[src/rtl/pad_serial_reader.sv]
// pad_serial_reader
//   Console-side master for the NES/SNES controller serial protocol. Drives the
//   pad latch and shift clock, samples the pad's serial data line and presents
//   the decoded button state as a registered parallel word.
//
// Ports
//   clk          in   system clock, rising edge
//   reset        in   asynchronous active-low reset
//   poll_en      in   1 = start a frame every POLL_CYCLES clocks
//   pad_data     in   serial data from the pad, active-low, asynchronous
//   pad_latch    out  latch strobe to the pad, active-high
//   pad_clock    out  shift clock to the pad, idles high
//   buttons      out  bit k = 1 when serial bit k read as pressed
//   frame_valid  out  one-cycle pulse when buttons has just been updated
//   frame_err    out  one-cycle pulse on a rejected frame
//   busy         out  high from LATCH entry through DONE
//
// Build option
//   PAD_FRAME_CHECK_EN : with NUM_BITS == 16, a frame whose serial bits 12..15
//   do not all read released is rejected (buttons kept, frame_err pulsed).
//   Undefined: every frame is accepted and frame_err stays 0.

module pad_serial_reader #(
    parameter int NUM_BITS     = 16,
    parameter int LATCH_CYCLES = 144,
    parameter int HALF_CYCLES  = 72,
    parameter int POLL_CYCLES  = 200000
) (
    input  logic                clk,
    input  logic                reset,
    input  logic                poll_en,
    input  logic                pad_data,
    output logic                pad_latch,
    output logic                pad_clock,
    output logic [NUM_BITS-1:0] buttons,
    output logic                frame_valid,
    output logic                frame_err,
    output logic                busy
);

    localparam int PHASE_MAX = (LATCH_CYCLES > HALF_CYCLES) ? LATCH_CYCLES : HALF_CYCLES;
    localparam int TMR_W     = $clog2(PHASE_MAX);
    localparam int POLL_W    = (POLL_CYCLES > 1) ? $clog2(POLL_CYCLES) : 1;
    localparam int IDX_W     = (NUM_BITS > 1) ? $clog2(NUM_BITS) : 1;

    localparam logic [TMR_W-1:0]  LATCH_LOAD = TMR_W'(LATCH_CYCLES - 1);
    localparam logic [TMR_W-1:0]  HALF_LOAD  = TMR_W'(HALF_CYCLES - 1);
    localparam logic [TMR_W-1:0]  TMR_ONE    = TMR_W'(1);
    localparam logic [POLL_W-1:0] POLL_LAST  = POLL_W'(POLL_CYCLES - 1);
    localparam logic [POLL_W-1:0] POLL_ONE   = POLL_W'(1);
    localparam logic [IDX_W-1:0]  IDX_LAST   = IDX_W'(NUM_BITS - 1);
    localparam logic [IDX_W-1:0]  IDX_ONE    = IDX_W'(1);

    typedef enum logic [2:0] {
        ST_IDLE  = 3'd0,
        ST_LATCH = 3'd1,
        ST_GAP   = 3'd2,
        ST_LOW   = 3'd3,
        ST_HIGH  = 3'd4,
        ST_DONE  = 3'd5
    } state_t;

`ifdef PAD_FRAME_CHECK_EN
    localparam int EXT_W = (NUM_BITS > 16) ? NUM_BITS : 16;

    // A 16-bit pad reports its four trailing bits as released (raw 1); anything
    // else means no pad, or an 8-bit pad on a 16-bit port.
    function automatic logic frame_ok_f(input logic [NUM_BITS-1:0] raw);
        logic [EXT_W-1:0] ext;
        ext = EXT_W'(raw);
        if (NUM_BITS == 16) begin
            frame_ok_f = &ext[15:12];
        end else begin
            frame_ok_f = 1'b1;
        end
    endfunction
`endif

    state_t              state_r, state_nxt_s;
    logic [TMR_W-1:0]    tmr_r, tmr_nxt_s;
    logic [IDX_W-1:0]    idx_r, idx_nxt_s;
    logic [POLL_W-1:0]   poll_cnt_r;
    logic                first_r;
    logic                sync1_r, sync2_r;
    logic [NUM_BITS-1:0] shift_r;
    logic                sample_s;
    logic                launch_s;
    logic                start_due_s;
    logic                tmr_zero_s;
    logic                frame_ok_s;

    logic                pad_latch_r, pad_clock_r, busy_r;
    logic                frame_valid_r, frame_err_r;
    logic [NUM_BITS-1:0] buttons_r;

    assign pad_latch   = pad_latch_r;
    assign pad_clock   = pad_clock_r;
    assign busy        = busy_r;
    assign frame_valid = frame_valid_r;
    assign frame_err   = frame_err_r;
    assign buttons     = buttons_r;

    assign tmr_zero_s  = (tmr_r == {TMR_W{1'b0}});
    // A frame is due on the first enabled cycle after reset, or once a full
    // poll period has elapsed.
    assign start_due_s = poll_en && (first_r || (poll_cnt_r == POLL_LAST));

`ifdef PAD_FRAME_CHECK_EN
    assign frame_ok_s = frame_ok_f(shift_r);
`else
    assign frame_ok_s = 1'b1;
`endif

    // Two-flop synchronizer for the asynchronous pad data line.
    always_ff @(posedge clk or negedge reset) begin
        if (!reset) begin
            sync1_r <= 1'b1;
            sync2_r <= 1'b1;
        end else begin
            sync1_r <= pad_data;
            sync2_r <= sync1_r;
        end
    end

    // Poll period counter; keeps running through a frame and saturates so a
    // period shorter than a frame launches the next frame straight from DONE.
    always_ff @(posedge clk or negedge reset) begin
        if (!reset) begin
            poll_cnt_r <= {POLL_W{1'b0}};
            first_r    <= 1'b1;
        end else if (launch_s) begin
            poll_cnt_r <= {POLL_W{1'b0}};
            first_r    <= 1'b0;
        end else if (poll_en && (poll_cnt_r != POLL_LAST)) begin
            poll_cnt_r <= poll_cnt_r + POLL_ONE;
            first_r    <= first_r;
        end else begin
            poll_cnt_r <= poll_cnt_r;
            first_r    <= first_r;
        end
    end

    // Next-state logic: one shared down-counter times every phase.
    always_comb begin
        state_nxt_s = state_r;
        tmr_nxt_s   = tmr_r;
        idx_nxt_s   = idx_r;
        sample_s    = 1'b0;
        launch_s    = 1'b0;
        case (state_r)
            ST_IDLE: begin
                if (start_due_s) begin
                    state_nxt_s = ST_LATCH;
                    tmr_nxt_s   = LATCH_LOAD;
                    launch_s    = 1'b1;
                end else begin
                    state_nxt_s = ST_IDLE;
                end
            end
            ST_LATCH: begin
                if (tmr_zero_s) begin
                    state_nxt_s = ST_GAP;
                    tmr_nxt_s   = HALF_LOAD;
                    idx_nxt_s   = {IDX_W{1'b0}};
                end else begin
                    tmr_nxt_s   = tmr_r - TMR_ONE;
                end
            end
            ST_GAP: begin
                if (tmr_zero_s) begin
                    state_nxt_s = ST_LOW;
                    tmr_nxt_s   = HALF_LOAD;
                    sample_s    = 1'b1;
                end else begin
                    tmr_nxt_s   = tmr_r - TMR_ONE;
                end
            end
            ST_LOW: begin
                if (tmr_zero_s) begin
                    state_nxt_s = ST_HIGH;
                    tmr_nxt_s   = HALF_LOAD;
                end else begin
                    tmr_nxt_s   = tmr_r - TMR_ONE;
                end
            end
            ST_HIGH: begin
                if (tmr_zero_s) begin
                    if (idx_r < IDX_LAST) begin
                        state_nxt_s = ST_LOW;
                        tmr_nxt_s   = HALF_LOAD;
                        idx_nxt_s   = idx_r + IDX_ONE;
                        sample_s    = 1'b1;
                    end else begin
                        state_nxt_s = ST_DONE;
                    end
                end else begin
                    tmr_nxt_s   = tmr_r - TMR_ONE;
                end
            end
            ST_DONE: begin
                if (start_due_s) begin
                    state_nxt_s = ST_LATCH;
                    tmr_nxt_s   = LATCH_LOAD;
                    launch_s    = 1'b1;
                end else begin
                    state_nxt_s = ST_IDLE;
                end
            end
            default: begin
                state_nxt_s = ST_IDLE;
                tmr_nxt_s   = {TMR_W{1'b0}};
                idx_nxt_s   = {IDX_W{1'b0}};
            end
        endcase
    end

    // State, phase timer and bit index registers.
    always_ff @(posedge clk or negedge reset) begin
        if (!reset) begin
            state_r <= ST_IDLE;
            tmr_r   <= {TMR_W{1'b0}};
            idx_r   <= {IDX_W{1'b0}};
        end else begin
            state_r <= state_nxt_s;
            tmr_r   <= tmr_nxt_s;
            idx_r   <= idx_nxt_s;
        end
    end

    // Sample shift register: each sample enters at the top, so after the last
    // sample serial bit k sits at position k.
    always_ff @(posedge clk or negedge reset) begin
        if (!reset) begin
            shift_r <= {NUM_BITS{1'b1}};
        end else if (sample_s) begin
            shift_r <= {sync2_r, shift_r[NUM_BITS-1:1]};
        end else begin
            shift_r <= shift_r;
        end
    end

    // Pin outputs follow the state being entered so they line up with it.
    always_ff @(posedge clk or negedge reset) begin
        if (!reset) begin
            pad_latch_r <= 1'b0;
            pad_clock_r <= 1'b1;
            busy_r      <= 1'b0;
        end else begin
            pad_latch_r <= (state_nxt_s == ST_LATCH);
            pad_clock_r <= (state_nxt_s != ST_LOW);
            busy_r      <= (state_nxt_s != ST_IDLE);
        end
    end

    // Frame result: the whole button word is replaced at once, inverted to
    // active-high.
    always_ff @(posedge clk or negedge reset) begin
        if (!reset) begin
            buttons_r     <= {NUM_BITS{1'b0}};
            frame_valid_r <= 1'b0;
            frame_err_r   <= 1'b0;
        end else if (state_r == ST_DONE) begin
            buttons_r     <= frame_ok_s ? ~shift_r : buttons_r;
            frame_valid_r <= frame_ok_s;
`ifdef PAD_FRAME_CHECK_EN
            frame_err_r   <= ~frame_ok_s;
`else
            frame_err_r   <= 1'b0;
`endif
        end else begin
            buttons_r     <= buttons_r;
            frame_valid_r <= 1'b0;
            frame_err_r   <= 1'b0;
        end
    end

endmodule

[config.mk]
export PLATFORM = asap7
export DESIGN_NAME = pad_serial_reader
export DESIGN_NICKNAME = d
export VERILOG_FILES = /design/src/rtl/pad_serial_reader.sv
export SDC_FILE = /design/constraint.sdc
export NUM_CORES = 1
export LEC_CHECK = 0
export BUFFER_PORTS_ARGS = -buffer_cell BUFx2_ASAP7_75t_R
export CAP_MARGIN = 5
export CORE_UTILIZATION = 45
export CORNER = TC
export CTS_CLUSTER_DIAMETER = 20
export DETAILED_ROUTE_END_ITERATION = 16
export HOLD_SLACK_MARGIN = 2.0
export PLACE_DENSITY = 0.66
export RECOVER_POWER = 50
export SETUP_SLACK_MARGIN = 10.0
export SYNTH_ARGS = -nofsm -noshare
export SYNTH_HDL_FRONTEND = slang
export SYNTH_SLANG_ARGS = --single-unit
[constraint.sdc]
# times in ps, capacitances in fF
create_clock -name clk -period 285 [get_ports clk]
set_clock_uncertainty 20 [all_clocks]
set_input_delay 14.25 -clock clk [delete_from_list [all_inputs] [get_ports clk]]
set_output_delay 14.25 -clock clk [all_outputs]
set_load 3 [all_outputs]
* After elaboration in Yosys (flattened, before gate mapping)
Cells that the tools add are included.
** Word-level totals
- Bits in registers :: 72
- Output and inout bits :: 21
- Input bits :: 4
** Cells by class
- Equal/unequal tests :: 14
- Reduce and logical (&&, ||, !) cells :: 12
- $add $sub $neg :: 3
- Order comparisons :: 1
- Multiplexer cells :: 25
- Bitwise gates (word level) :: 2
** Operators with widths (number)
- $mux W18 :: 2
- $mux W8 :: 4
- $pmux W8 S3 :: 1
- $add A18 B1 Y18 const B :: 1
- $eq A18 B18 Y1 const B :: 1
- $ne A18 B18 Y1 const B :: 1
- $not A16 Y16 :: 1
- $mux W3 :: 5
- $pmux W3 S5 :: 1
- $mux W4 :: 3
- $pmux W4 S3 :: 1
- $logic_not A8 Y1 :: 1
- $sub A8 B1 Y8 const B :: 1
- $mux W1 :: 7
- $eq A3 B1 Y1 const B :: 2
- $eq A3 B2 Y1 const B :: 2
- $eq A3 B3 Y1 const B :: 2
- $ne A2 B2 Y1 const B :: 3
- $add A4 B1 Y4 const B :: 1
- $lt A4 B4 Y1 const B :: 1
- $reduce_and A4 Y1 :: 1
- $reduce_or A4 Y1 :: 1
- $logic_not A3 Y1 :: 1
- $ne A3 B2 Y1 const B :: 1
- other kinds (11) :: 12

* Longest topological paths before layout
- Depth in word-level cells :: 6
- Mapped depth :: 7
- Depth with buffers taken out :: 5

* Worst setup path before layout
Ideal clock, no wire load.
- Path kind :: flip-flop to flip-flop
- From :: reg poll_cnt_r[3]
- To :: reg tmr_r[7]
- Path slack :: -30.0 ps
- Data required time :: 236.6 ps
- Period minus slack after synthesis :: 315.0 ps
- Arrival :: 266.6 ps
- Cell stages (with the launch flop) :: 7
- Setup time :: 28.4 ps
- Path through :: DFFASRHQNx1 -> OR5x1 -> OR3x1 -> OA31x2 -> OR2x2 -> BUFx2 -> OAI21x1
** Between the ends
- Word-level cells in the longest chain between the ends :: 5
** RTL lines
- start: declaration :: RTL line 82 : logic [POLL_W-1:0] poll_cnt_r;
- start signal: assignment :: RTL line 129 : poll_cnt_r <= {POLL_W{1'b0}};
- start signal: assignment :: RTL line 132 : poll_cnt_r <= {POLL_W{1'b0}};
- start signal: assignment :: RTL line 135 : poll_cnt_r <= poll_cnt_r + POLL_ONE;
- $eq A18 B18 Y1 :: RTL line 106 : assign start_due_s = poll_en && (first_r || (poll_cnt_r == POLL_LAST));
- $logic_or A1 B1 Y1 :: RTL line 106
- $logic_and A1 B1 Y1 :: RTL line 106
- $ne A2 B1 Y1 (no source line)
- $reduce_and A2 Y1 (no source line)
- end signal: assignment :: RTL line 221 : tmr_r <= {TMR_W{1'b0}};
- end signal: assignment :: RTL line 225 : tmr_r <= tmr_nxt_s;
- end: declaration :: RTL line 80 : logic [TMR_W-1:0] tmr_r, tmr_nxt_s;
Every way passes these cells.
A chain may end at the register's enable or synchronous reset.

* Worst setup path after layout
- From :: reg poll_cnt_r[8]
- To :: reg poll_cnt_r[14]
** Between the ends
- Word-level cells in the longest chain between the ends :: 6
- Elaborated cells on any way between the ends :: 11
** RTL lines
- parallel branches: the longest is 6 deep, another holds $add A18 B1 Y18
Several ways; the timed one is not identified. The select of a mux whose other input is x is not followed.

==> results_dict.tcl <==
set metrics [dict create \
    outcome "complete, but fails checks" \
    violations "negative setup slack" \
    drive_gt1_frac 0.380 \
    synth_comb_area_leader "simple AND/OR/NAND/NOR gates" \
    clockBufferDepth 2 \
    stdcell_count 622 \
    arrival_ps 327 \
    seq_area_frac_synth 0.503 \
    firstDrtPassIters 3 \
    die_area_um2 168 \
    worst_pin_slew_ps 227 \
    worstSetupEndpointType "flip-flop" \
    critical_path.max_fanout 4 \
    m2Wirelength_um 396 \
    drv_slew 0 \
    crit_start "poll_cnt_r[8]$_DFFE_PN0P_" \
    period_share 1.06 \
    drt-total-wl_um 996 \
    layout_setup_ws_ps -17.0 \
    vias 3906 \
    port_buffers 23 \
    fp.dieH_um 13.0 \
    reg2reg_to "poll_cnt_r[14]$_DFFE_PN0P_" \
    avgSynthCellArea_um2 0.149 \
    leakage_nw 64.9 \
    grt_max_degree 47 \
    max_freq_ghz 3.31 \
    criticalPathCategory "reg2reg" \
    synth-compound-area-share 0.188 \
    cp-start-kind "flip-flop" \
    grt_pass1_vias 3604 \
    final_util 0.613 \
    syn-cell-area_um2 54.2 \
    vdd_ir_drop_max_mv 4.62 \
    rr_worst_depth 5 \
    cts_tree "done" \
    synthAdderAreaFrac 0 \
    syn_to_final_growth_pct 33.2 \
    grt_remaining_overflow 0 \
    placedCellCount 573 \
    cp.required_ps 310 \
    route.m4.wl_um 70 \
    r2r_slack_ps -17 \
    nets 542 \
    insertion_delay_ps 63 \
    min_period_ps 302 \
    netlist_instances 363 \
    hold_path_class "in2async" \
    rsz0062_at_grt "yes" \
    ant_nets 0 \
    p_per_area_nw_per_um2 8210 \
    ys_async_sr_fraction 1.00 \
    yosys_warnings 1 \
    layout_common_cells "DFFASRHQNx1, TIEHIx1, BUFx3" \
    drt_iter0_markers 116 \
    core_um2 118 \
    clock-root-buffer "BUFx4" \
    synth_ff_type "DFFASRHQNx1" \
    yosys.area_share.simple 0.224 \
    via_per_inst 6.28 \
    drc 0 \
    cap_violations 0 \
    cts.sinks 72 \
    reg2reg_from "poll_cnt_r[8]$_DFFE_PN0P_" \
    ioPinCount 25 \
    htreeDepth 3 \
    grt_pass1_wl_mm 1.65 \
    rows 40 \
    gr-usage-all-layers 0.0743 \
    cts.clk_slew.worst_paths_ps 24 \
    cts_made_buffers 9 \
    relSlewSlack 0.292 \
    synth_xor_area_frac 0.0237 \
    die_w_um 13.0 \
    globalplace.congestion 0.529 \
    diodes 0 \
    final-setup-viol-count 26 \
    wl_m3_um 506 \
    routedWlPerCell_um 1.60 \
    ys_seq_elements 72 \
    ys_types 30 \
    dp_hpwl_um 668 \
    start_util 0.460 \
    finalHoldViolCount 0 \
]
## synth_stat cells, drive strengths merged, types with 10 or more instances
master	number	area, um^2
AND3	20	1.75
OR2	13	1.14
NOR2	23	2.01
BUF	19	1.52
OAI21	21	2.45
INV	40	1.75
AOI21	18	2.10
NAND2	13	1.14
DFFASRHQN	72	27.3
AO21	22	1.92
OR3	14	1.22
AND2	29	2.54
OA211	10	1.17
## sequential cells by signal, summed over array words and instances (netlist names)
name / flops
busy: 1
buttons: 16
first_r: 1
frame_valid: 1
idx_r: 4
pad_clock: 1
pad_latch: 1
poll_cnt_r: 18
shift_r: 16
state_r: 3
sync1_r: 1
sync2_r: 1
tmr_r: 8
## critical path, stage by stage (launching register included)
cell         delay (ps)
DFFASRHQNx1          64
OR5x1                62
OR2x2                34
OR4x1                49
XOR2x2               37
AND2x2               19
## how the worst max path moves through the flow
stage | depth (start not counted) | end
floorplan | 5 | poll_cnt_r[14]$_DFFE_PN0P_
global placement | 5 | poll_cnt_r[2]$_DFFE_PN0P_
detailed placement | 5 | poll_cnt_r[8]$_DFFE_PN0P_
CTS | 6 | tmr_r[6]$_DFFE_PN0P_
global route | 6 | tmr_r[6]$_DFFE_PN0P_
finish | 5 | poll_cnt_r[14]$_DFFE_PN0P_
## metal layers
metal / up-vias / GRT usage / share of wire
M1: 1514 / - / -
M2: 2215 / 0.178 / 0.40
M3: 155 / 0.145 / 0.51
M4: 20 / 0.0163 / 0.070
M5: 2 / 0.0260 / 0.022
M6: 0 / 0 / 0
M7: - / 0 / 0
## kinds of logic after synthesis
group / after synthesis
AND/OR/NAND/NOR: 133
AO/OA/AOI/OAI: 89
buffers and inverters: 59
flip-flops: 72
XOR/XNOR: 8
other: 2
## report_power, final
group / switching, W / total, W / internal, W / leakage [nW]
sequential: 0.0000142 / 0.000236 / 0.000222 / 11.2
clock: 0.000109 / 0.000212 / 0.000103 / 2.26
combinational: 0.0000664 / 0.000145 / 0.0000787 / 51.4
total: 0.000189 / 0.000593 / 0.000403 / 64.9
## per-stage QoR
| step | total power, W | cell area, um^2 | hold slack (ps) | setup TNS (ps) | worst slack (ps) |
|---|---|---|---|---|---|
| after floorplan | 0.000324 | 58.6 | -32.4 | -380 | -24.4 |
| after global placement | 0.000370 | 65.9 | -1.40 | -252 | -22.6 |
| after detailed placement | 0.000371 | 65.9 | -1.55 | -324 | -26.2 |
| after CTS | 0.000592 | 70.3 | 3.78 | -227 | -14.2 |
| after global routing | 0.000613 | 72.2 | 3.63 | -434 | -23.0 |
| final | 0.000593 | 72.2 | 4.70 | -251 | -17.0 |
## repair_timing
action / CTS / global route
hold buffers: 10 / 0
endpoints found under the hold margin: 73 / 0
endpoints found under the setup margin: 48 / 62
pin swaps: 30 / 14
setup buffers: 10 / 8
resized for setup: 10 / 19
cloned: 3 / 3
## layout make-up
type	instances	area, um^2
Tie cell	73	3.19
Sequential cell	72	27.3
Timing Repair Buffer	108	9.64
Clock inverter	3	0.277
Inverter	40	1.78
Fill cell	605	45.6
Clock buffer	12	1.50
Tap cell	80	2.33
Multi-Input combinational cell	234	26.2
Power figures use the tool's default switching activity.
